## config.mk

```make
export PLATFORM = asap7
export DESIGN_NAME = vram_arbiter
export DESIGN_NICKNAME = d
export VERILOG_FILES = /design/src/rtl/vram_arbiter.sv
export SDC_FILE = /design/constraint.sdc
export NUM_CORES = 1
export LEC_CHECK = 0
export ABC_AREA = 1
export BUFFER_PORTS_ARGS = -buffer_cell BUFx2_ASAP7_75t_R
export CAP_MARGIN = 0
export CORE_UTILIZATION = 50
export CORNER = TC
export CTS_CLUSTER_DIAMETER = 20
export DETAILED_ROUTE_END_ITERATION = 6
export GPL_ROUTABILITY_DRIVEN = 1
export GPL_TIMING_DRIVEN = 0
export PLACE_DENSITY = 0.84
export SLEW_MARGIN = 20
export SYNTH_ARGS = -nofsm -noshare
export SYNTH_HDL_FRONTEND = slang
export SYNTH_SLANG_ARGS = --single-unit
```

## constraint.sdc

```tcl
# times in ps, capacitances in fF
create_clock -name clk -period 740 [get_ports clk]
set_clock_uncertainty 10 [all_clocks]
set_input_delay 37 -clock clk [delete_from_list [all_inputs] [get_ports clk]]
set_output_delay 37 -clock clk [all_outputs]
set_load 3 [all_outputs]
```

## src/rtl/vram_arbiter.sv

```systemverilog
// vram_arbiter: shares one single-port VRAM between the scanout fetcher and a CPU requester.
// Optional stall statistics are enabled by defining ARB_STATS_EN (adds cpu_stall_count).
module vram_arbiter #(
  parameter int unsigned H_ACTIVE     = 640,
  parameter int unsigned H_TOTAL      = 800,
  parameter int unsigned V_TOTAL      = 525,
  parameter int unsigned V_ACTIVE     = 480,
  parameter int unsigned H_SCALE_LOG2 = 2,
  parameter int unsigned V_SCALE_LOG2 = 1,
  parameter int unsigned SRC_WIDTH    = 160,
  parameter int unsigned SRC_HEIGHT   = 192,
  parameter logic [6:0]  BORDER_COLOR = 7'h00,
  parameter int unsigned ADDR_WIDTH   = 16
) (
  input  logic                  clk,
  input  logic                  reset,
  input  logic [9:0]            hpos,
  input  logic [9:0]            vpos,
  input  logic                  in_image,
  output logic [6:0]            color,
  output logic [ADDR_WIDTH-1:0] vram_addr,
  output logic                  vram_we,
  output logic [7:0]            vram_wdata,
  input  logic [7:0]            vram_rdata,
  input  logic                  cpu_req,
  input  logic                  cpu_we,
  input  logic [ADDR_WIDTH-1:0] cpu_addr,
  input  logic [7:0]            cpu_wdata,
  output logic                  cpu_ack,
  output logic [7:0]            cpu_rdata
`ifdef ARB_STATS_EN
  ,
  output logic [15:0]           cpu_stall_count
`endif
);

  localparam int unsigned SLOT_W = H_SCALE_LOG2;
  localparam int unsigned GROUP  = 32'd1 << H_SCALE_LOG2;

  typedef enum logic [1:0] {IDLE, ACK, HOLD} state_e;

  state_e                state_q, state_d;
  logic [6:0]            color_q, color_d;
  logic [6:0]            prefetch_q, prefetch_d;
  logic                  fetch_q, fetch_d;
  logic [ADDR_WIDTH-1:0] vram_addr_q, vram_addr_d;
  logic                  vram_we_q, vram_we_d;
  logic [7:0]            vram_wdata_q, vram_wdata_d;
  logic                  cpu_ack_q, cpu_ack_d;
  logic [7:0]            cpu_rdata_q, cpu_rdata_d;

  logic [SLOT_W-1:0]     slot;
  logic [31:0]           h32, v32, nv32, sl, nsl, col, nh32, nvl, n_sl, n_col;
  logic                  last_h, due_col, due_wrap, fetch_due, next_vis;
  logic [ADDR_WIDTH-1:0] fetch_addr;

  // Display schedule: which slot-0 cycles fetch, and what the next source pixel will be.
  always_comb begin
    h32        = 32'(hpos);
    v32        = 32'(vpos);
    slot       = hpos[SLOT_W-1:0];
    sl         = v32 >> V_SCALE_LOG2;
    nv32       = (v32 == V_TOTAL - 1) ? 32'd0 : v32 + 32'd1;
    nsl        = nv32 >> V_SCALE_LOG2;
    col        = (h32 >> H_SCALE_LOG2) + 32'd1;
    last_h     = (h32 == H_TOTAL - 1);
    due_col    = (slot == '0) && (col < SRC_WIDTH) && (sl < SRC_HEIGHT);
    due_wrap   = (slot == '0) && (h32 == H_TOTAL - GROUP) && (nsl < SRC_HEIGHT);
    fetch_due  = due_col || due_wrap;
    fetch_addr = due_col ? ADDR_WIDTH'(sl * SRC_WIDTH + col) : ADDR_WIDTH'(nsl * SRC_WIDTH);
    nh32       = last_h ? 32'd0 : h32 + 32'd1;
    nvl        = last_h ? nv32 : v32;
    // in_image only describes the current line, so the line-wrap case uses V_ACTIVE
    next_vis   = last_h ? (nv32 < V_ACTIVE) : (in_image && (nh32 < H_ACTIVE));
    n_sl       = nvl >> V_SCALE_LOG2;
    n_col      = nh32 >> H_SCALE_LOG2;
  end

  // Next-state and output logic: display fetch first, CPU FSM only in free slots.
  always_comb begin
    state_d      = state_q;
    color_d      = color_q;
    prefetch_d   = prefetch_q;
    fetch_d      = 1'b0;
    vram_addr_d  = vram_addr_q;
    vram_we_d    = 1'b0;
    vram_wdata_d = vram_wdata_q;
    cpu_ack_d    = 1'b0;
    cpu_rdata_d  = cpu_rdata_q;

    if (fetch_due) begin
      vram_addr_d = fetch_addr;
      fetch_d     = 1'b1;
    end

    if (fetch_q && (slot == SLOT_W'(1))) begin
      prefetch_d = vram_rdata[6:0];
    end

    if (&slot) begin
      if (!next_vis) begin
        color_d = 7'h00;
      end else if ((n_sl < SRC_HEIGHT) && (n_col < SRC_WIDTH)) begin
        color_d = prefetch_q;
      end else begin
        color_d = BORDER_COLOR;
      end
    end

    case (state_q)
      IDLE: begin
        if (cpu_req && !fetch_due) begin
          vram_addr_d  = cpu_addr;
          vram_we_d    = cpu_we;
          vram_wdata_d = cpu_wdata;
          state_d      = ACK;
        end
      end
      ACK: begin
        cpu_ack_d = 1'b1;
        if (!vram_we_q) begin
          cpu_rdata_d = vram_rdata;
        end
        state_d = HOLD;
      end
      HOLD:    state_d = IDLE;
      default: state_d = IDLE;
    endcase
  end

  always_ff @(posedge clk) begin
    if (reset) begin
      state_q      <= IDLE;
      color_q      <= 7'h00;
      prefetch_q   <= 7'h00;
      fetch_q      <= 1'b0;
      vram_addr_q  <= '0;
      vram_we_q    <= 1'b0;
      vram_wdata_q <= 8'h00;
      cpu_ack_q    <= 1'b0;
      cpu_rdata_q  <= 8'h00;
    end else begin
      state_q      <= state_d;
      color_q      <= color_d;
      prefetch_q   <= prefetch_d;
      fetch_q      <= fetch_d;
      vram_addr_q  <= vram_addr_d;
      vram_we_q    <= vram_we_d;
      vram_wdata_q <= vram_wdata_d;
      cpu_ack_q    <= cpu_ack_d;
      cpu_rdata_q  <= cpu_rdata_d;
    end
  end

  assign color      = color_q;
  assign vram_addr  = vram_addr_q;
  assign vram_we    = vram_we_q;
  assign vram_wdata = vram_wdata_q;
  assign cpu_ack    = cpu_ack_q;
  assign cpu_rdata  = cpu_rdata_q;

`ifdef ARB_STATS_EN
  logic [15:0] stall_q, stall_d;

  // Saturating count of requests held off by a due display slot; cleared at frame origin.
  always_comb begin
    stall_d = stall_q;
    if ((hpos == '0) && (vpos == '0)) begin
      stall_d = 16'h0000;
    end else if ((state_q == IDLE) && cpu_req && fetch_due && (stall_q != 16'hFFFF)) begin
      stall_d = stall_q + 16'd1;
    end
  end

  always_ff @(posedge clk) begin
    if (reset) stall_q <= 16'h0000;
    else       stall_q <= stall_d;
  end

  assign cpu_stall_count = stall_q;
`endif

endmodule
```

==> impl_metrics.ini, run 1 <==
[sta]
fin_crit_ps = 414.5
hold_violations = 0
setup_viol = 0
setup_tns_ps = 0
relSlewSlack_pct = 66.75
worst_pin_slew_ps = 106.4
rsz0062_at_grt = false
slew_viol_final = 0
period_share_pct = 56.01
max_freq_mhz = 2413
whs_ps = 1.292

[synth]
ys.flop_type = DFFHQNx1
synthesis.nets = 584
yosysWarnings = 1
synthesis.area_um2 = 59.55
seq_area_frac_synth_pct = 24.98
synth-seq-cells = 51
syn_avg_cell_area_um2 = 0.1143
synthArstFlopShare_pct = 0
ys_types = 34
syn_inst = 521

[clocking]
clkSinkCount = 51
clock_latency_ps = 60
root_buffer = BUFx4
h-tree-depth = 2
cts_setup_buffers = 0
cts_tree = done
cts_inserted_buffers = 5
cts_max_path_buffers = 2
clkTransAtPathRegs_ps = 31

[floorplanning]
rows = 40
start_util_pct = 50.80
die_w_um = 12.91
die_h_um = 12.91
core_area_um2 = 117.2
io_pins = 98
die-area_um2 = 166.7

[drt]
wirelength_m2_um = 440
drtIter0Drc = 69
ant_nets = 0
routed_wl_mm = 1.215
wl_per_cell_um = 1.692
viasPerCell = 6.366
route.m4.wl_um = 119
drc_errors = 0
drtPass1Iterations = 4
route.vias.total = 4571
wl_m3_um = 607

[critical_path]
cp-end-kind = register
cp.arrival_ps = 452
cp-startpoint = hpos[2]
reg2reg_depth = 5
critPathMaxFanout = 10
crit_type = input pin to register
crit_required_ps = 777
cp-start-kind = input pin
r2r_start = state_q[1]

[status]
status = finished clean

[power]
p_leak_nw = 58.29
irDropWorstVdd_mv = 3.330
p_per_area_nw_per_um2 = 3331

[cells_and_area]
multi_input_area_um2 = 38.17
final_cell_area_um2 = 70.86
ff_latch_area_um2 = 14.87
fillers = 593
finalNetCount = 700
final_common_cell = BUFx2
final_cell_mix = BUFx2, INVx1, NAND2x1, DFFHQNx1, NOR2x1
area_delta_synth_final_pct = 19.00
antenna_cells = 0
layout-drive-gt1-share_pct = 39.34
postLayoutCoreUtil_pct = 60.45

[global_route]
grt_pass1_wl_mm = 2.021
grt_max_degree = 17
overflow = 0
grt_pass1_vias = 4450
track_usage_pct = 9.040

[job]
maxCapViolations = 0

[placed_design]
dpl_cell_area_um2 = 68.44
routabilityCongestion = 0.5726
io_buffers = 90
dpl.hpwl_mm = 1.019

[worst_hold_path]
hold_class = input pin to register
hold_depth = 4
hold_path.startpoint = cpu_addr[11]
[sequential cells by signal, indices dropped and copies added, names as in the netlist]
register / count
vram_addr: 16
vram_we: 1
state_q: 2
vram_wdata: 8
color: 7
fetch_q: 1
cpu_rdata: 8
prefetch_q: 7
cpu_ack: 1
[kinds of logic (layout without fill, tap and decap cells)]
| kind of cell | count (synthesis) | after routing | synth area share, % |
|---|---|---|---|
| AO/OA/AOI/OAI | 138 | 138 | 25.81 |
| XOR/XNOR | 34 | 34 | 9.182 |
| adder cells (fa/ha/maj) | 6 | 6 | 2.057 |
| buffers and inverters | 127 | 244 | 10.92 |
| flip-flops | 51 | 51 | 24.98 |
| AND/OR/NAND/NOR | 165 | 165 | 27.06 |
[final cells by class]
type                       instances  share of cell area, %
buffer                            20                  2.510
clock buffer                       7                  1.296
clock inverter                     1                 0.1646
inverter                         107                  6.667
multi-input combinational        343                  53.87
sequential                        51                  20.99
tap                               80                  3.292
timing repair buffer             109                  11.21
[synthesized netlist by cell type (8+ instances only)]
library cell	instances	area share, %
NOR2x1	37	5.4
NAND2x1	59	8.7
OAI21x1	30	5.9
INVx1	105	7.7
AOI21x1	30	5.9
XOR2x2	29	7.8
OA21x2	29	5.0
OA211x2	15	2.9
AND3x1	12	1.8
BUFx2	14	1.7
DFFHQNx1	51	25
AND2x2	24	3.5
AO21x1	22	3.2
NAND3x1	8	2.2
[timing repair]
action / CTS / global route
hold buffers: 18 / 1
hold endpoints to repair: 17 / 1
gates resized for setup: 0 / 0
[critical path: stages]
cell	delay, ps
BUFx2	13
BUFx2	22
AND2x2	32
AND4x1	51
NAND2x1	25
XOR2x2	47
OAI21x1	21
NAND3x1	54
AND3x1	54
BUFx2	39
OA21x2	29
OA21x2	22
[worst paths after layout]
check / to / slack [ps]
worst max-delay path: vram_wdata[6] / 326
worst min-delay path: vram_addr[11] / 1
worst min register to register: cpu_ack / 53
worst max register to register: vram_wdata[6] / 473
[per-stage QoR]
step / total power, mW / setup WS (ps) / cells
global route: 0.2427 / 311.2 / 718
global placement: 0.1840 / 276.8 / 691
floorplan: 0.1674 / 328.1 / 521
detailed placement: 0.1855 / 269.9 / 691
CTS: 0.2363 / 337.4 / 717
finish: 0.2361 / 325.5 / 718
[layer usage]
metal  share of wire (%)  vias to the layer above  global-route usage [%]
M2                    36                     2391                   19.93
M7                     0                        -                       0
M3                    50                      274                   19.20
M4                   9.8                       47                   1.900
M6                     0                        0                       0
M1                     -                     1859                       -
M5                   4.0                        0                   2.783
[report_power, final]
group	internal [mW]	switching [mW]	leakage (nW)	total, mW
Sequential	0.0882	0.00229	11.4	0.0905
Combinational	0.0422	0.0511	45.5	0.0934
Clock	0.0246	0.0276	1.36	0.0522
Total	0.155	0.0810	58.3	0.236
No activity file was read; power rests on OpenSTA's default activity.
==> run 2: changes to the inputs <==
--- a/config.mk
+++ b/config.mk
@@ -5,7 +5,7 @@
 export SDC_FILE = /design/constraint.sdc
 export NUM_CORES = 1
 export LEC_CHECK = 0
-export ABC_AREA = 1
+export ABC_AREA = 0
 export BUFFER_PORTS_ARGS = -buffer_cell BUFx2_ASAP7_75t_R
 export CAP_MARGIN = 0
 export CORE_UTILIZATION = 50
@@ -14,7 +14,7 @@
 export DETAILED_ROUTE_END_ITERATION = 6
 export GPL_ROUTABILITY_DRIVEN = 1
 export GPL_TIMING_DRIVEN = 0
-export PLACE_DENSITY = 0.84
+export PLACE_DENSITY = 0.87
 export SLEW_MARGIN = 20
 export SYNTH_ARGS = -nofsm -noshare
 export SYNTH_HDL_FRONTEND = slang
==> constraint.sdc (replaced) <==
# times in ps, capacitances in fF
create_clock -name clk -period 360 [get_ports clk]
set_clock_uncertainty 10 [all_clocks]
set_input_delay 18 -clock clk [delete_from_list [all_inputs] [get_ports clk]]
set_output_delay 18 -clock clk [all_outputs]
set_load 3 [all_outputs]
==> run 2 against run 1 <==
Register-to-register slack worse by 380 ps. Via count is 12% higher. Combinational power is 120% higher. Sequential share of layout area is 1.4 points lower. Die area is 1.1% higher. Clock power is 120% higher. Core utilization is 3.9 points higher. Cell area is 7.0% higher.
==> impl_metrics.ini, run 2 <==
[status]
status = finished clean

[synth]
syn_inst = 490
synthTopCellsByCount = INVx1, DFFHQNx1, OA211x2
synthSimpleGateAreaFrac_pct = 25.30
synthArstFlopShare_pct = 0
seq_area_frac_synth_pct = 24.67
synth_fa_ha_area_share_pct = 2.467
synth_comb_area_leader = compound AO/OA/AOI/OAI gates
synth-seq-cells = 51
syn_avg_cell_area_um2 = 0.1230
synthesis.nets = 553
synth_xor_area_share_pct = 10.37
ys_top_cells_by_area = DFFHQNx1, OA211x2, XNOR2x2
yosysWarnings = 1
synth_compound_gate_area_share_pct = 25.78
synth.most_common_cell = INVx1
synth_top_cell_by_area = DFFHQNx1
ys.flop_type = DFFHQNx1
synth_top_area_share_pct = 24.67
synthesis.area_um2 = 60.29
ys_types = 44

[global_route]
grt_max_degree = 17
track_usage_pct = 10.34
grt_pass1_wl_mm = 2.282
overflow = 0
grt_pass1_vias = 4794

[cells_and_area]
antenna_cells = 0
area_delta_synth_final_pct = 25.73
postLayoutCoreUtil_pct = 64.34
final_common_cell = BUFx2
fillers = 560
ff_latch_area_um2 = 14.87
largest_reg_flops = 16
final_cell_area_um2 = 75.80
instances_no_fill = 728
layout-drive-gt1-share_pct = 54.01
finalNetCount = 710
multi_input_area_um2 = 38.94
final_cell_mix = BUFx2, INVx1, DFFHQNx1, OA211x2, NAND2x1

[critical_path]
critPathMaxFanout = 4
crit_required_ps = 398
cp.arrival_ps = 390
crit_type = input pin to register
cp-end-kind = register
cp-start-kind = input pin
cp-endpoint = vram_addr[13]
rrSetupSlack_ps = 93
cp-startpoint = hpos[4]
reg2reg_depth = 6
crit_path_top_delay_cell = OA211x2
path_cells = BUFx6f -> AND3x4 -> AND3x4 -> XOR2x2 -> AND2x4 -> FAx1 -> INVx1 -> AO32x1 -> OA222x2 -> OA211x2 -> NAND3x1 -> XOR2x2 -> AOI211x1 -> OA31x2
r2r_start = state_q[1]
rr_endpoint = vram_we
slowest_delay_ps = 39

[worst_hold_path]
hold_class = input pin to register

[drt]
route.vias.total = 5126
drc_errors = 0
drtPass1Iterations = 4
wl_per_cell_um = 1.973
drtIter0Drc = 148
ant_nets = 0
routed_wl_mm = 1.436
viasPerCell = 7.041

[floorplanning]
die_h_um = 12.98
die_w_um = 12.98
die-area_um2 = 168.5
rows = 40
core_area_um2 = 117.8
start_util_pct = 51.18
io_pins = 98

[clocking]
cts_tree = done
h-tree-depth = 2
root_buffer = BUFx4
cts_max_path_buffers = 2
cts_inserted_buffers = 5
clkSinkCount = 51
clock_latency_ps = 59
clkTransAtPathRegs_ps = 29

[sta]
max_freq_mhz = 2841
fin_crit_ps = 352.0
period_share_pct = 97.79
worst_pin_slew_ps = 65.91
hold_violations = 0
slew_viol_final = 0
setup_viol = 0
setup_tns_ps = 0
relSlewSlack_pct = 79.40
rsz0062_at_grt = false

[power]
irDropWorstVdd_mv = 5.091
p_per_area_nw_per_um2 = 6649
p_leak_nw = 66.61

[placed_design]
dp.cells = 662
dpl.hpwl_mm = 1.112
routabilityCongestion = 0.5700
dpl_cell_area_um2 = 70.09
io_buffers = 92

[job]
maxCapViolations = 0
run 2: cell types whose count changed in the layout (fill, tap and decap cells not counted), moves of 13 or more:
cell,change
INVx1,-35
BUFx2,+33
NOR2x1,-28
OA211x2,+26
OAI21x1,-25
XNOR2x2,+24
NAND2x1,-23
AOI21x1,-22
XOR2x2,-18
OR3x1,+13
run 2: worst max-delay path, delay by kind of cell:
kind	cells	cell delay [ps]
XOR/XNOR	2	61
buffers and inverters	2	32
AND/OR/NAND/NOR	4	105
adder cells (fa/ha/maj)	1	22
AO/OA/AOI/OAI	5	148
run 2: what timing repair did:
item | 4_1_cts | 5_1_grt
cloned | 0 | 0
endpoints found under the hold margin | 39 | 0
setup endpoints to repair | 3 | 1
resized for setup | 1 | 6
hold buffers | 50 | 0
setup buffers | 7 | 1
pin swaps | 5 | 9
run 2: how the worst min path moves through the flow:
stage	endpoint	cells after the start	slack [ps]	from
global placement	vram_we	2	28	cpu_we
finish	vram_addr[7]	5	3	cpu_addr[7]
CTS	vram_addr[0]	4	3	hpos[2]
global route	vram_addr[7]	5	2	cpu_addr[7]
detailed placement	vram_we	2	28	cpu_we
floorplan	vram_we	1	11	cpu_we
run 2: cell families after synthesis:
kind of cell / Yosys count
compound gates: 126
xor+xnor: 39
fa+ha+maj: 8
buf+inv: 105
flops: 51
simple gates: 161
run 2: layer usage:
layer / routed length, um / GRT usage [%] / share of wire, % / vias to the layer above
M1: - / - / - / 1996
M2: 483 / 22.96 / 34 / 2748
M3: 729 / 22.21 / 51 / 324
M4: 169 / 2.441 / 12 / 58
M5: 53 / 2.348 / 3.7 / 0
M6: 0 / 0 / 0 / 0
M7: 0 / 0 / 0 / -
run 2: stage by stage:
step	hold WS (ps)	total power [mW]	setup WS [ps]
after floorplan	10.57	0.3401	-56.64
after global placement	28.00	0.3753	-86.40
after detailed placement	28.34	0.3778	-92.77
after CTS	2.780	0.5014	4.814
after global routing	2.335	0.5174	0.01765
final	3.180	0.5040	7.959
run 2: where the power goes:
| part | total (mW) | internal [mW] | switching [mW] |
|---|---|---|---|
| Clock | 0.117 | 0.0597 | 0.0575 |
| Combinational | 0.203 | 0.107 | 0.0956 |
| Sequential | 0.184 | 0.179 | 0.00471 |
run 2: area by class of cell:
type / count / share of cell area (%)
plain buffers: 35 / 5.578
inverters: 70 / 4.039
clock inverters: 1 / 0.1346
well taps: 80 / 3.078
repair buffers: 150 / 14.77
clock buffers: 7 / 1.404
multi-input cells: 334 / 51.38
flip-flops and latches: 51 / 19.62
==> run 3: changes to the inputs <==
--- a/config.mk
+++ b/config.mk
@@ -14,8 +14,9 @@
 export DETAILED_ROUTE_END_ITERATION = 6
 export GPL_ROUTABILITY_DRIVEN = 1
 export GPL_TIMING_DRIVEN = 0
-export PLACE_DENSITY = 0.87
+export PLACE_DENSITY = 0.84
 export SLEW_MARGIN = 20
 export SYNTH_ARGS = -nofsm -noshare
 export SYNTH_HDL_FRONTEND = slang
 export SYNTH_SLANG_ARGS = --single-unit
+export TNS_END_PERCENT = 50
==> constraint.sdc (replaced) <==
# times in ps, capacitances in fF
create_clock -name clk -period 325 [get_ports clk]
set_clock_uncertainty 10 [all_clocks]
set_input_delay 16.25 -clock clk [delete_from_list [all_inputs] [get_ports clk]]
set_output_delay 16.25 -clock clk [all_outputs]
set_load 3 [all_outputs]
==> run 3 against run 2 <==
The run now ends with negative hold slack, negative setup slack unresolved. Die area did not move. Core utilization increased by 0.27 points. First-iteration DRC count decreased by 9.5%. Clock power is 10% lower. Total power grew 6.5%. Critical endpoint unchanged. Largest power group unchanged. Highest routed layer unchanged.
==> impl_metrics.ini, run 3 (synthesis gave the netlist of run 2 again) <==
[status]
status = finished, violations left
violations = negative hold slack, negative setup slack

[placed_design]
io_buffers = 92
routabilityCongestion = 0.5581
dpl.hpwl_mm = 1.126
dp.cells = 662
dpl_cell_area_um2 = 70.09

[drt]
wl_per_cell_um = 2.070
viasPerCell = 7.199
route.vias.total = 5241
drtIter0Drc = 134
drtPass1Iterations = 6
routed_wl_mm = 1.507
drc_errors = 0
ant_nets = 0

[critical_path]
crit_required_ps = 364
critPathTopFamily = compound AO/OA/AOI/OAI gates
slowest_delay_ps = 39
cp.arrival_ps = 377
cp-start-kind = input pin
path_cells = BUFx12f -> AND3x4 -> AND3x4 -> XOR2x2 -> AND2x4 -> FAx1 -> INVx1 -> AO32x1 -> OA222x2 -> OA211x2 -> NAND3x1 -> XOR2x2 -> AOI211x1 -> OA31x2
crit_path_top_delay_cell = OA211x2
rrSetupSlack_ps = 26
crit_type = input pin to register
critPathMaxFanout = 4
cp-end-kind = register
path_buf_inv = 2

[sta]
whs_ps = -40.27
fin_crit_ps = 338.5
relSlewSlack_pct = 79.54
rsz0062_at_grt = true
hold_violations = 9
fin_ws_ps = -13.54
setup_viol = 4
worst_pin_slew_ps = 65.48
period_share_pct = 104.2
max_freq_mhz = 2954
slew_viol_final = 0

[cells_and_area]
largest_reg_flops = 16
instances_no_fill = 728
finalNetCount = 710
final_cell_mix = BUFx2, INVx1, DFFHQNx1, OA211x2, NAND2x1
final_cell_area_um2 = 76.12
layout-drive-gt1-share_pct = 54.17
area_delta_synth_final_pct = 26.26
antenna_cells = 0
final_common_cell = BUFx2
fillers = 541

[global_route]
grt_pass1_wl_mm = 2.401
grt_pass1_vias = 4972
grt_max_degree = 19
track_usage_pct = 10.84
overflow = 0

[clocking]
clkSinkCount = 51
cts_tree = done
cts_hold_buf = 46
h-tree-depth = 2
clkTransAtPathRegs_ps = 32
cts_inserted_buffers = 5
root_buffer = BUFx4
cts_max_path_buffers = 2
clock_latency_ps = 60

[floorplanning]
io_pins = 98
rows = 40
core_area_um2 = 117.8
die_h_um = 12.98
die-area_um2 = 168.5
start_util_pct = 51.18
die_w_um = 12.98

[power]
p_per_area_nw_per_um2 = 7049
p_leak_nw = 67.00
irDropWorstVdd_mv = 4.092

[worst_hold_path]
hold_class = input pin to register

[job]
maxCapViolations = 0
==> run 3: cell types whose count changed in the layout (fill, tap and decap cells not counted) <==
cell          before  now
BUFx6f            12    9
INVx2              0    1
BUFx24             1    0
BUFx12f            2    5
CKINVDCx6p67       0    1
INVx5              1    2
BUFx2            156  152
BUFx3              9   13
INVx1             70   69
BUFx4f             2    1
==> run 3: worst paths after layout <==
path / start / end / depth (start not counted)
min reg2reg: state_q[1] / cpu_ack / 1
max reg2reg: state_q[1] / vram_addr[9] / 9
max: hpos[4] / vram_addr[13] / 14
min: reset / vram_addr[11] / 2
==> run 3: timing repair <==
action	CTS	global route
endpoints found under the hold margin	39	8
resized for setup	10	1
setup endpoints to repair	5	7
pin swaps	21	1
setup buffers	11	1
==> run 3: cell type report <==
type | count | area [um^2] | share of cell area [%]
sequential | 51 | 14.87 | 19.54
clock buffer | 5 | 0.5103 | 0.6704
clock inverter | 3 | 0.5540 | 0.7278
buffer | 35 | 4.345 | 5.708
multi-input combinational | 334 | 38.94 | 51.16
inverter | 70 | 3.076 | 4.041
timing repair buffer | 150 | 11.49 | 15.09
tap | 80 | 2.333 | 3.065
==> run 3: routing by layer <==
| layer | up-vias | track usage (%) | wire (um) |
|---|---|---|---|
| M7 | - | 0 | 0 |
| M5 | 0 | 2.719 | 62 |
| M2 | 2769 | 23.97 | 489 |
| M6 | 0 | 0 | 0 |
| M1 | 1996 | - | - |
| M4 | 62 | 3.015 | 202 |
| M3 | 414 | 22.87 | 753 |
==> run 3: per-stage QoR <==
stage | util, % | power [mW] | setup slack (ps) | hold slack [ps] | setup TNS (ps)
3_5_place_dp | 59.49 | 0.4190 | -129.4 | 26.62 | -946.1
5_1_grt | 64.62 | 0.5498 | -25.52 | -40.93 | -76.60
6_report | 64.62 | 0.5366 | -13.54 | -40.27 | -29.70
4_1_cts | 64.49 | 0.5325 | -11.79 | -39.64 | -19.51
2_1_floorplan | - | 0.3767 | -89.89 | 8.822 | -378.0
3_3_place_gp | 59.49 | 0.4156 | -120.0 | 26.30 | -877.1
==> run 3: power breakdown <==
part / internal (mW) / total (mW) / switching [mW]
sequential: 0.199 / 0.204 / 0.00523
clock: 0.0352 / 0.105 / 0.0696
combinational: 0.121 / 0.228 / 0.107
total: 0.354 / 0.537 / 0.182
